### config.mk
export PLATFORM = asap7
export DESIGN_NAME = mem_copy_engine
export DESIGN_NICKNAME = d
export VERILOG_FILES = /design/src/rtl/mem_copy_engine.sv
export SDC_FILE = /design/constraint.sdc
export NUM_CORES = 1
export LEC_CHECK = 0
export ABC_CLOCK_PERIOD_IN_PS = 453
export CORE_MARGIN = 1.2
export CORE_UTILIZATION = 45
export CORNER = BC
export CTS_CLUSTER_SIZE = 24
export DETAILED_ROUTE_END_ITERATION = 12
export DONT_BUFFER_PORTS = 1
export REMOVE_ABC_BUFFERS = 1
export SLEW_MARGIN = 20
export SYNTH_ARGS = -nofsm -noshare
export SYNTH_HDL_FRONTEND = slang
export SYNTH_SLANG_ARGS = --single-unit
export TNS_END_PERCENT = 1
### constraint.sdc
# times in ps, capacitances in fF
create_clock -name clk -period 453 [get_ports clk]
set_input_delay 45.3 -clock clk [delete_from_list [all_inputs] [get_ports clk]]
set_output_delay 45.3 -clock clk [all_outputs]
set_load 2 [all_outputs]
### src/rtl/mem_copy_engine.sv
// Block-copy initiator: streams `length` words from src_base to dst_base, one per clock.
// Latency L+2 cycles start-to-done; start is ignored unless IDLE, and illegal requests finish immediately with err.
module mem_copy_engine #(
  parameter int data_width = 32,
  parameter int addr_width = 16,
  parameter int depth      = 128
) (
  input  logic                  clk,
  input  logic                  rst,
  input  logic                  start,
  input  logic [addr_width-1:0] src_base,
  input  logic [addr_width-1:0] dst_base,
  input  logic [7:0]            length,
  output logic                  busy,
  output logic                  done,
  output logic                  err,
  output logic [addr_width-1:0] mem_read_address,
  input  logic [data_width-1:0] mem_read_data,
  output logic [addr_width-1:0] mem_write_address,
  output logic [data_width-1:0] mem_write_data,
  output logic                  mem_WE
);

  typedef enum logic [1:0] {IDLE, RUN, DRAIN, FIN} state_t;
  localparam int aw1 = addr_width + 1;

  state_t                state;
  logic [7:0]            len_q;
  logic [7:0]            rd_cnt;
  logic [7:0]            wr_cnt;
  logic [addr_width-1:0] dst_q;

  logic [aw1-1:0] src_ext, dst_ext, len_ext, src_end, dst_end;
  logic           illegal;

  // One extra bit on the address sums so an overflowing block is seen as out of range.
  always_comb begin
    src_ext = {1'b0, src_base};
    dst_ext = {1'b0, dst_base};
    len_ext = aw1'(length);
    src_end = src_ext + len_ext;
    dst_end = dst_ext + len_ext;
    illegal = (length == 8'd0) || (len_ext > aw1'(depth)) ||
              (src_end > aw1'(depth)) || (dst_end > aw1'(depth)) ||
              ((src_ext < dst_ext) && (dst_ext < src_end));
  end

  assign mem_write_data = mem_read_data;

  always_ff @(posedge clk or negedge rst) begin
    if (!rst) begin
      state             <= IDLE;
      busy              <= 1'b0;
      done              <= 1'b0;
      err               <= 1'b0;
      mem_WE            <= 1'b0;
      mem_read_address  <= '0;
      mem_write_address <= '0;
      len_q             <= '0;
      rd_cnt            <= '0;
      wr_cnt            <= '0;
      dst_q             <= '0;
    end else begin
      // Read data for word k arrives one edge after its address, so writes trail reads by one.
      if (state == RUN || state == DRAIN) begin
        if (wr_cnt != len_q) begin
          mem_WE            <= 1'b1;
          mem_write_address <= dst_q + addr_width'(wr_cnt);
          wr_cnt            <= wr_cnt + 8'd1;
        end else begin
          mem_WE <= 1'b0;
        end
      end

      case (state)
        IDLE: begin
          if (start) begin
            if (illegal) begin
              state <= FIN;
              done  <= 1'b1;
              err   <= 1'b1;
            end else begin
              state            <= (length == 8'd1) ? DRAIN : RUN;
              busy             <= 1'b1;
              mem_read_address <= src_base;
              len_q            <= length;
              dst_q            <= dst_base;
              rd_cnt           <= '0;
              wr_cnt           <= '0;
            end
          end
        end
        RUN: begin
          mem_read_address <= mem_read_address + addr_width'(1);
          rd_cnt           <= rd_cnt + 8'd1;
          if (rd_cnt + 8'd2 == len_q) state <= DRAIN;
        end
        DRAIN: begin
          if (wr_cnt == len_q) begin
            state <= FIN;
            busy  <= 1'b0;
            done  <= 1'b1;
          end
        end
        FIN: begin
          done  <= 1'b0;
          err   <= 1'b0;
          state <= IDLE;
        end
        default: state <= IDLE;
      endcase
    end
  end

endmodule

Word level (Yosys, flattened, before mapping)
Index checks and enable logic that the tools add are counted.

operators by class
  add/subtract/negate cells = 7
  mux-type cells = 27
  magnitude comparators = 5
  bitwise gates (word level) = 1
  reductions and logical operators = 19
  equality and inequality tests = 12

operators with widths
  kind                                                  count
  2-to-1 mux 8 bit                                      7
  adder 16 x 8 -> 17 bit                                2
  > comparator 17 x 8 -> 1 bit (second input constant)  2
  2-to-1 mux 16 bit                                     2
  case mux 16 bit (2 select lines)                      1
  less-than comparator 16 x 17 -> 1 bit                 1
  adder 16 x 1 -> 16 bit (second input constant)        1
  adder 16 x 8 -> 16 bit                                1
  adder 8 x 1 -> 8 bit (second input constant)          2
  == test 8 bit                                         2
  less-than comparator 16 bit                           1
  case mux 8 bit (2 select lines)                       1
  AND reduction 3 bit                                   4
  2-to-1 mux 2 bit                                      5
  adder 8 x 2 -> 8 bit (second input constant)          1
  == test 8 x 1 -> 1 bit (second input constant)        1
  > comparator 8 bit (second input constant)            1
  zero test 8 bit                                       1
  inequality test 8 bit                                 1
  case mux 2 bit (4 select lines)                       1
  AND reduction 4 bit                                   2
  2-to-1 mux 1 bit                                      7
  inequality test 2 bit (second input constant)         3
  nonzero test 2 bit                                    3
  other kinds (11)                                      18

storage, ports and cells
  input port bits = 75
  output and inout port bits = 68
  register bits after elaboration = 78
  logic and storage cells = 82

Logic depth before layout (Yosys ltp)
Gate-level depths: netlist (run 1).

  depth after elaboration = 8
  mapped depth = 18
  mapped depth without buffers = 17

Worst setup path after synthesis (run 1)
Ideal clock, no wire load.

  path type = reg-to-reg
  from = register wr_cnt[0]
  to = register mem_write_address[15]
  stages on the path, launching flop included = 19
  required time = 438.2 ps
  period minus slack after synthesis = 400.5 ps
  setup slack = 52.5 ps
  setup time = 14.8 ps
  arrival time = 385.8 ps
  path buffers = 1
  cell sequence = DFFASRHQNx1 -> BUFx2 -> NOR2x1 -> FAx1 -> INVx1 -> FAx1 -> MAJx2 -> MAJx2 -> MAJx2 -> MAJx2 -> INVx1 -> FAx1 -> OR3x1 -> OR3x1 -> OR3x1 -> NOR2x1 -> XNOR2x2 -> NOR2x1 -> AO21x1

between the ends
  cells in the longest elaborated chain, start to end = 2
  elaborated cells between the ends (all ways) = 3
  those cells by class = add/sub (1); eq/ne (1); reduce/logical (1)

ends and longest elaborated chain
  element                                                         RTL line  RTL
  start, declared                                                 30        logic [7:0] wr_cnt;
  start signal, assigned                                          69        wr_cnt <= wr_cnt + 8'd1;
  branches (longest 2 deep; another with adder 16 x 8 -> 16 bit)  -
  end signal, assigned                                            68        mem_write_address <= dst_q + addr_width'(wr_cnt);
  end, declared                                                   19        output logic [addr_width-1:0] mem_write_address,

Several ways; the timed one is not identified.
A chain may end at the register's enable or synchronous reset.

Worst setup path in the final report (run 1)
  from = register wr_cnt[1]
  to = register mem_write_address[15]

Same word-level chain as after synthesis.

==> summary.txt, run 1 <==
CTS
  • Sink Count: 78
  • Total CTS buffers: 9
  • Clk Latency, worst-skew pair: between 50 and 60 ps
  • Clock transition at the registers of the reported paths: about 21 ps
  • CTS tree: done
  • CTS root buf: BUFx4
  • Level count of the clock H-tree: 3
  • CTS max path bufs: 2

Synth
  • Main synth FF type: DFFASRHQNx1
  • Synth warn: 1
  • Count leader, synth: INVx1
  • FFs w/ async S/R, synth: between 90% and 100%
  • Synth cell types: 47
  • Fraction of the yosys area taken by sequential cells: roughly 30%
  • Synth Cell Area: 98.90 sq um
  • Commonest cells post-synth: INVx1, DFFASRHQNx1, BUFx2, NAND2x1, XNOR2x2
  • Area contributors post-synth: DFFASRHQNx1, XNOR2x2, INVx1, NAND2x1, BUFx2
  • Avg Cell Area, Syn: around 0.13 sq um
  • Top cell type's share of synthesized area: between 20% and 30%
  • Yosys top cell by area: DFFASRHQNx1
  • Number of synthesized register bits: slightly below 80
  • Synthesized instance count: 774

Setup path
  • Crit path capture type: register
  • Worst EP required: 490 ps
  • Crit path arrival time: around 450 ps
  • Worst setup SP type: register
  • CP Max Fanout: 4
  • Crit path kind: reg -> reg

Global routing
  • Vias in the first global route: between 6000 and 7000
  • M4 GRT Util: 3.739%
  • First-pass GRT wire length: roughly 3300 um
  • Grt total ovfl: 0
  • Gr usage total: under 10%
  • M3 Track Usage GR: between 10% and 20%
  • GRT M2 Usage: 19.17%
  • Largest net degree at the start of global routing: 79
  • Global route hottest layer: M2

Cells and area
  • Fillcell total: about 1100
  • Area delta synth->final: 4.541%
  • Ant. Diodes: 0
  • Area occupied by multi-input gates: roughly 58 sq um
  • Final nets: between 800 and 900
  • Seq. cell area: just under 30 sq um
  • Layout cell share with drive strength beyond 1: 31.46%

Floorplanning
  • Ports: between 100 and 150
  • Core Area: 214.9 sq um
  • Die width: between 15 and 20 um
  • Row cnt: 54
  • Initial core utilization: a little under half
  • Die footprint: between 200 and 300 sq um
  • Chip height: 17.22 um

Placement
  • DPL Wire Length: 1551 um
  • Routability congestion estimate from global placement: 0.5607
  • Port-buffer cells: 0

Timing
  • Max Freq: 2.411 GHz
  • Final setup violation count: 0
  • Tmin final: 414.8 ps
  • Setup_tns: 0 ps
  • Final hold violations: 0
  • RSZ-0062 raised after global routing: false
  • Worst-Margin Slew: 165.6 ps
  • WHS: around 6.7 ps
  • Final Max Tran Viols: 0
  • Final period util: around nine tenths
  • Max Clock Skew: approximately 3.8 ps
  • Worst rel slew slack: between 40% and 50%

Route
  • DR vias/cell: roughly 7.3
  • Post-route DRC violation count: 0
  • Post-DR wirelength/cell: between 2 and 2.5 um
  • TritonRoute pass-1 iters: 3
  • Detailed Route Iter0 Violations: between 150 and 200
  • ANT nets after route: 0
  • Total Wirelength: 2061 um
  • Via count: 6779

Flow run
  • Total of max-cap violations: 0

Power and ir drop
  • Worst vdd ir: ~4100 uV
  • P_leak: approximately 59 nW
  • Pwr dens: around 12000 nW/um^2

Min path
  • Hold WC Path Type: in -> reg

Run status
  • Status: finished, final reports clean
==> layout make-up <==
cell class	count	area share, %
sequential	78	28.60
inverter	115	4.865
clock inverter	6	0.7756
tie	78	3.300
tap	108	3.046
timing repair buffer	26	2.129
clock buffer	10	1.114
multi-input combinational	504	56.17
==> report_power, final <==
part           internal (mW)  switching (mW)  leakage (nW)
clock                 0.0728           0.105          1.37
combinational          0.303           0.312          48.7
sequential             0.309          0.0948          8.96
==> through the flow <==
stage	cells	power, mW	cell area, sq um	setup slack (ps)	util (%)
6_report	925	1.197	103.4	38.20	48.10
5_1_grt	925	1.244	103.4	23.65	48.10
4_1_cts	924	1.203	103.3	36.58	48.07
3_5_place_dp	889	1.017	99.87	40.37	46.47
3_3_place_gp	889	1.010	99.87	44.21	46.47
2_1_floorplan	775	0.9555	96.08	-8.052	-
==> worst paths after layout <==
check,start,endpoint,slack [ps],depth (start not counted)
worst min-delay path,start,err,7,3
min in group asynchronous,rst,dst_q[10],7,2
worst max register to register,wr_cnt[1],mem_write_address[15],38,17
worst max-delay path,wr_cnt[1],mem_write_address[15],38,17
worst min register to register,mem_write_address[13],mem_write_address[13],40,1
max in group asynchronous,rst,mem_read_address[2],387,2
==> layer usage <==
layer  share of wire [%]  vias up  wire (um)
M4                    11       95        226
M3                    45      393        936
M1                     -     2540          -
M6                   1.6       12         33
M7                     0        -          0
M5                   4.5       30         93
M2                    37     3709        771
==> kinds of logic after synthesis <==
kind of cell / after synthesis / share of synthesized area (%)
other cells: 1 / 0.04423
simple gates: 221 / 21.01
fa+ha+maj: 27 / 3.951
buf+inv: 191 / 11.34
flops: 78 / 29.90
xor+xnor: 68 / 11.09
compound gates: 188 / 22.67
==> critical path, cell delays in order (launching register included) <==
cell and delay, ps:
DFFASRHQNx1 56, INVx1 17, FAx1 20, INVx1 14
FAx1 22, MAJx2 28, MAJx2 22, MAJx2 21
MAJx2 19, INVx1 9, FAx1 23, OR3x1 34
OR3x1 29, OR3x1 30, NOR2x1 11, XNOR2x2 26
NOR2x1 7, AO21x1 13
==> layout by cell type (no fill, tap or decap), drive strengths merged, types with 4 or more instances in the layout <==
master     Yosys  final
FA             5      5
OA211         12     12
AO21          38     38
NOR2          22     22
AO221          6      6
AOI21         12     12
OR5            5      5
INV          115    120
AND3          22     22
MAJ           22     22
BUF           76     36
OR3           29     29
OA21          41     41
AO32           9      9
DFFASRHQN     78     78
TIEHI          1     78
OAI21         28     28
AND4          13     13
AND2          32     32
OR4           11     11
AOI22          9      9
NAND2         57     57
XNOR2         45     45
AO31           4      4
OR2           26     26
AO22          11     11
XOR2          23     23
==> registers in the layout, summed over array words and instances (netlist names) <==
register           count
done                   1
mem_WE                 1
mem_write_address     16
rd_cnt                 8
err                    1
len_q                  8
dst_q                 16
busy                   1
state                  2
mem_read_address      16
wr_cnt                 8
==> repair_timing <==
| item | 4_1_cts | 5_1_grt |
|---|---|---|
| hold endpoints to repair | 96 | 11 |
| hold buffers | 19 | 1 |
| setup buffers | 0 | 0 |
(Power assumes the default switching activity.)
==> run 2, diff against run 1 <==
Settings changed: BUFFER_PORTS_ARGS from default to -buffer_cell BUFx2_ASAP7_75t_R, CORE_MARGIN 1.2 to default, DONT_BUFFER_PORTS 1 to default, PLACE_DENSITY from default to 0.68.
==> summary.txt, run 2 (synthesis gave the netlist of run 1 again) <==
CTS
  • CTS root buf: BUFx4
  • CTS max path bufs: 2
  • Clk Latency, worst-skew pair: approximately 49 ps
  • Hold_buf cts: 0
  • CTS resizes: 0
  • Total CTS buffers: 9
  • Clock transition at the registers of the reported paths: approximately 18 ps
  • Level count of the clock H-tree: 3
  • Postcts setup bufs: 0
  • Sink Count: 78
  • CTS tree: done

Setup path
  • Worst EP required: 489 ps
  • Crit path capture type: register
  • Worst setup SP type: register
  • R2R depth: 17
  • CP Max Fanout: 4
  • Crit path kind: reg -> reg
  • Crit path arrival time: 457 ps

Global routing
  • First-pass GRT wire length: 3135 um
  • Vias in the first global route: between 6000 and 7000
  • Gr usage total: under 10%
  • Grt total ovfl: 0
  • Largest net degree at the start of global routing: 52

Placement
  • Routability congestion estimate from global placement: about 0.56
  • DPL Wire Length: between 1500 and 2000 um
  • DP Cell Count: a little under 1000
  • Port-buffer cells: slightly below 80

Cells and area
  • Area delta synth->final: 8.566%
  • Post-Layout Cell Count: ~980
  • Commonest non-fill, non-tap cell in the layout: INVx1
  • Final nets: approximately 950
  • Seq. cell area: ~30 sq um
  • Area occupied by multi-input gates: between 50 and 60 sq um
  • Layout cell share with drive strength beyond 1: between 30 and 40%
  • Biggest regs: dst_q (16), mem_read_address (16), mem_write_address (16)
  • Ant. Diodes: 0
  • Most frequent cells in the layout: INVx1, BUFx2, DFFASRHQNx1, TIEHIx1, NAND2x1
  • Fillcell total: about 1200

Power and ir drop
  • Sequential share of power: about a third
  • Sw frac: about two fifths
  • P_leak: 61.96 nW
  • Clock network fraction of total power: between 10% and 20%
  • Psw: roughly 520 uW
  • Gate power share: 54.3%
  • Pwr dens: roughly 12000 nW/um^2
  • Worst vdd ir: roughly 3300 uV
  • P_int: between 700 and 800 uW

Route
  • Detailed Route Iter0 Violations: 93
  • Via count: approximately 7000
  • Post-DR wirelength/cell: about 2 um
  • DR vias/cell: a little over 7
  • ANT nets after route: 0
  • Post-route DRC violation count: 0
  • Total Wirelength: 1984 um
  • TritonRoute pass-1 iters: 3

Min path
  • Worst Hold Depth: 2
  • Hold WC Path Type: in -> reg

Run status
  • Status: finished, final reports clean

Floorplanning
  • Initial core utilization: 45.84%
  • Chip height: about 17 um
  • Core Area: about 220 sq um
  • Die width: between 15 and 20 um
  • Die footprint: 283.0 sq um
  • Row cnt: 54
  • Ports: between 100 and 150

Timing
  • WHS: between 15 and 20 ps
  • RSZ-0062 raised after global routing: false
  • Tmin final: approximately 420 ps
  • Final hold violations: 0
  • Final period util: 92.79%
  • Final Max Tran Viols: 0
  • Worst rel slew slack: a little under half
  • Worst-Margin Slew: around 170 ps
  • Max Clock Skew: approximately 3.8 ps
  • Max Freq: 2.379 GHz
  • Final setup violation count: 0

Flow run
  • Total of max-cap violations: 0
[run 2: area by class of cell]
type | count | share of cell area (%)
flip-flops and latches | 78 | 27.54
clock inverters | 3 | 0.2173
inverters | 115 | 4.685
tie cells | 78 | 3.178
repair buffers | 86 | 6.111
well taps | 108 | 2.933
clock buffers | 12 | 1.249
multi-input cells | 504 | 54.09
[run 2: worst paths after layout]
check	from	to	slack, ps
setup / recovery	wr_cnt[1]	mem_write_address[15]	33
max in group asynchronous	rst	mem_write_address[8]	332
hold reg to reg	mem_write_address[13]	mem_write_address[13]	39
min in group asynchronous	rst	mem_read_address[14]	30
setup reg to reg	wr_cnt[1]	mem_write_address[15]	33
hold / removal	dst_base[0]	dst_q[0]	16
[run 2: critical path, stage by stage (launching register included)]
cell and delay (ps):
DFFASRHQNx1 54, INVx1 17, FAx1 20, INVx1 15, FAx1 24, MAJx2 29
MAJx2 22, MAJx2 21, MAJx2 20, INVx1 9, FAx1 23, OR3x1 34
OR3x1 30, OR3x1 31, NOR2x1 11, XNOR2x2 26, NOR2x1 7, AO21x1 14
[run 2: power groups by stage]
stage / registers (mW) / logic, mW / clock network, mW
6_report: 0.404 / 0.675 / 0.164
4_1_cts: 0.405 / 0.676 / 0.166
5_1_grt: 0.410 / 0.707 / 0.174
2_1_floorplan: 0.401 / 0.555 / 0
3_3_place_gp: 0.410 / 0.670 / 0
3_5_place_dp: 0.411 / 0.674 / 0
[run 2: layer usage]
layer / vias to the layer above / track usage (%) / routed length, um
M7: - / 0 / 0
M5: 36 / 2.669 / 94
M3: 317 / 16.78 / 938
M2: 3873 / 18.94 / 742
M1: 2659 / - / -
M6: 4 / 1.738 / 44
M4: 97 / 2.396 / 164
[run 2: through the flow]
stage / utilization [%] / power (mW) / setup TNS [ps] / setup WS (ps) / instance area (sq um)
after global placement: 49.04 / 1.081 / 0 / 23.39 / 105.8
after detailed placement: 49.04 / 1.085 / 0 / 18.79 / 105.8
after global routing: 49.77 / 1.291 / 0 / 20.30 / 107.4
after CTS: 49.77 / 1.247 / 0 / 32.61 / 107.4
after floorplan: - / 0.9555 / -180.4 / -8.052 / 96.08
final: 49.77 / 1.242 / 0 / 32.66 / 107.4
==> run 3, diff against run 2 <==
Settings changed: ABC_AREA from default to 1, PLACE_DENSITY 0.68 to 0.67.
==> summary.txt, run 3 <==
Run status
  • Status: finished, final reports clean

Floorplanning
  • Core Area: roughly 240 sq um
  • Ports: between 100 and 150
  • Chip height: between 15 and 20 um
  • Row cnt: 57
  • Die width: between 15 and 20 um
  • Initial core utilization: a little under half
  • Die footprint: approximately 310 sq um

Setup path
  • Buffers & Inverters on Critical Path: 3
  • Largest delay share family, worst path: simple AND/OR/NAND/NOR gates
  • R2R setup slack: approximately 67 ps
  • Crit path kind: reg -> reg
  • Crit path largest cell delay: between 50 and 60 ps
  • Worst setup SP type: register
  • Crit path capture type: register
  • Slowest stage cell, crit path: DFFASRHQNx1
  • Worst EP required: between 400 and 500 ps
  • Crit path arrival time: 421 ps
  • Critical path, cell by cell: NOR2x1 -> FAx1 -> INVx1 -> FAx1 -> INVx1 -> AO221x1 -> OA21x2 -> NAND2x1 -> AOI22x1 -> FAx1 -> NOR2x1 -> AND3x1 -> INVx1 -> OR4x1 -> NOR2x1 -> XNOR2x2 -> AO21x1
  • CP Max Fanout: 5

Synth
  • Synth Cell Area: ~110 sq um
  • Fraction of the yosys area taken by sequential cells: roughly a quarter
  • Synthesized instance count: slightly above 900
  • FFs w/ async S/R, synth: between 90% and 100%
  • Main synth FF type: DFFASRHQNx1
  • Main combinational cell family by area after synthesis: simple AND/OR/NAND/NOR gates
  • Commonest cells post-synth: INVx1, NOR2x1, NAND2x1, OAI21x1, DFFASRHQNx1
  • Yosys top cell by area: DFFASRHQNx1
  • Area contributors post-synth: DFFASRHQNx1, NOR2x1, OAI21x1, NAND2x1, XOR2x2
  • Post-synthesis compound-gate area fraction: between 20% and 30%
  • Synth warn: 1
  • Adder-Cell Fraction of Synth Area: under 10%
  • Post-synthesis simple-gate area fraction: ~28%
  • Synth cell types: 44
  • Number of synthesized register bits: just under 80
  • XOR/XNOR share of the synthesized area: between 10% and 20%
  • Count leader, synth: INVx1
  • Avg Cell Area, Syn: approximately 0.12 sq um
  • Top cell type's share of synthesized area: 26.59%

CTS
  • CTS resizes: 0
  • Clk Latency, worst-skew pair: a little under 50 ps
  • Level count of the clock H-tree: 3
  • Sink Count: 78
  • Clock transition at the registers of the reported paths: 20 ps
  • Total CTS buffers: 9
  • Hold_buf cts: 0
  • Postcts setup bufs: 0
  • CTS root buf: BUFx4
  • CTS tree: done
  • CTS max path bufs: 2

Route
  • Detailed Route Iter0 Violations: ~150
  • ANT nets after route: 0
  • Total Wirelength: ~2100 um
  • Via count: 7493
  • Post-DR wirelength/cell: ~1.8 um
  • Post-route DRC violation count: 0
  • TritonRoute pass-1 iters: 4
  • DR vias/cell: around 6.5

Timing
  • Tmin final: 386.0 ps
  • Max Freq: between 2 and 3 GHz
  • RSZ-0062 raised after global routing: false
  • Final Max Tran Viols: 0
  • WHS: approximately 10 ps
  • Max Clock Skew: around 4 ps
  • Setup ws final: 67.01 ps
  • Final setup violation count: 0
  • Worst rel slew slack: about a third
  • Setup_tns: 0 ps
  • Worst-Margin Slew: between 200 and 250 ps
  • Final period util: approximately 85%
  • Final hold violations: 0

Min path
  • Hold WC Path Type: in -> async

Cells and area
  • Most frequent cells in the layout: INVx1, NOR2x1, NAND2x1
  • Final nets: roughly 1100
  • Commonest non-fill, non-tap cell in the layout: INVx1
  • Ant. Diodes: 0
  • Biggest regs: dst_q (16), mem_read_address (16), mem_write_address (16)
  • Fillcell total: around 1300
  • Final instance area: between 100 and 150 sq um
  • Area occupied by multi-input gates: just under 70 sq um
  • Seq. cell area: just under 30 sq um
  • Layout cell share with drive strength beyond 1: 23.38%
  • Area delta synth->final: 8.340%

Placement
  • DPL Wire Length: between 1500 and 2000 um
  • Setup Slack @ Placement: ~28 ps
  • Placed Area: 118.5 sq um
  • Routability congestion estimate from global placement: about 0.56
  • Port-buffer cells: approximately 80

Power and ir drop
  • Sw frac: around two fifths
  • Pwr dens: between 4000 and 5000 nW/um^2
  • Sequential share of power: ~34%
  • Psw: between 200 and 250 uW
  • Worst vdd ir: ~2800 uV
  • P_int: approximately 340 uW
  • Gate power share: approximately 34%
  • P_leak: between 70 and 80 nW
  • Clock network fraction of total power: between 30% and 40%

Global routing
  • First-pass GRT wire length: between 3000 and 4000 um
  • Largest net degree at the start of global routing: 53
  • Vias in the first global route: between 7000 and 8000
  • Gr usage total: between 8 and 9%
  • Grt total ovfl: 0

Flow run
  • Total of max-cap violations: 0
-- run 3: cell types whose count changed after synthesis, sizes merged, moves of 22 or more --
cell,delta
NOR2,+101
OAI21,+55
NAND2,+49
AOI21,+36
INV,+36
XOR2,+33
OR3,-27
OA21,-24
XNOR2,-24
OR2,-22
-- run 3: kinds of logic (layout without fill, tap and decap cells) --
group	Yosys count	in the layout
simple gates	328	328
other cells	1	78
compound gates	218	218
fa+ha+maj	7	7
xor+xnor	77	77
flops	78	78
buf+inv	216	249
-- run 3: worst register-to-register path: stages (launching register included) --
cell and delay, ps:
DFFASRHQNx1 58, NOR2x1 22, FAx1 18, INVx1 17, FAx1 22, INVx1 10
AO221x1 19, OA21x2 19, NAND2x1 11, AOI22x1 15, FAx1 22, NOR2x1 22
AND3x1 22, INVx1 13, OR4x1 33, NOR2x1 15, XNOR2x2 23, AO21x1 13
-- run 3: worst paths after layout --
kind,start,end,cells past startpoint
max in group asynchronous,rst,rd_cnt[3],2
worst max register to register,wr_cnt[0],mem_write_address[15],17
min in group clk,dst_base[0],dst_q[0],3
worst min-delay path,rst,mem_write_address[8],1
worst max-delay path,wr_cnt[0],mem_write_address[15],17
worst min register to register,rd_cnt[3],rd_cnt[3],1
-- run 3: layer usage --
layer | part of all wire, % | global-route usage [%] | routed length [um] | vias up
M1 | - | - | - | 3004
M5 | 3.5 | 1.844 | 73 | 40
M2 | 40 | 19.44 | 843 | 4051
M3 | 46 | 15.64 | 978 | 307
M7 | 0 | 0 | 0 | -
M4 | 8.2 | 2.486 | 174 | 87
M6 | 1.9 | 1.508 | 41 | 4
-- run 3: metrics by stage --
stage	power [mW]	std cells	utilization, %
2_1_floorplan	0.3423	937	-
3_3_place_gp	0.3805	1133	49.15
3_5_place_dp	0.3812	1133	49.15
4_1_cts	0.5583	1149	49.98
5_1_grt	0.5736	1149	49.98
6_report	0.5556	1149	49.98
-- run 3: final cells by class --
type | count | share of cell area, %
Timing Repair Buffer | 82 | 5.011
Tie cell | 78 | 2.832
Sequential cell | 78 | 24.55
Multi-Input combinational cell | 630 | 57.64
Tap cell | 114 | 2.760
Clock buffer | 11 | 1.101
Inverter | 151 | 5.556
Clock inverter | 5 | 0.5568
-- run 3: power by group through the flow --
stage / Combinational [mW] / Sequential [mW] / Clock (mW)
2_1_floorplan: 0.149 / 0.193 / 0
3_3_place_gp: 0.187 / 0.194 / 0
3_5_place_dp: 0.188 / 0.194 / 0
4_1_cts: 0.188 / 0.188 / 0.183
5_1_grt: 0.197 / 0.188 / 0.189
6_report: 0.187 / 0.188 / 0.181
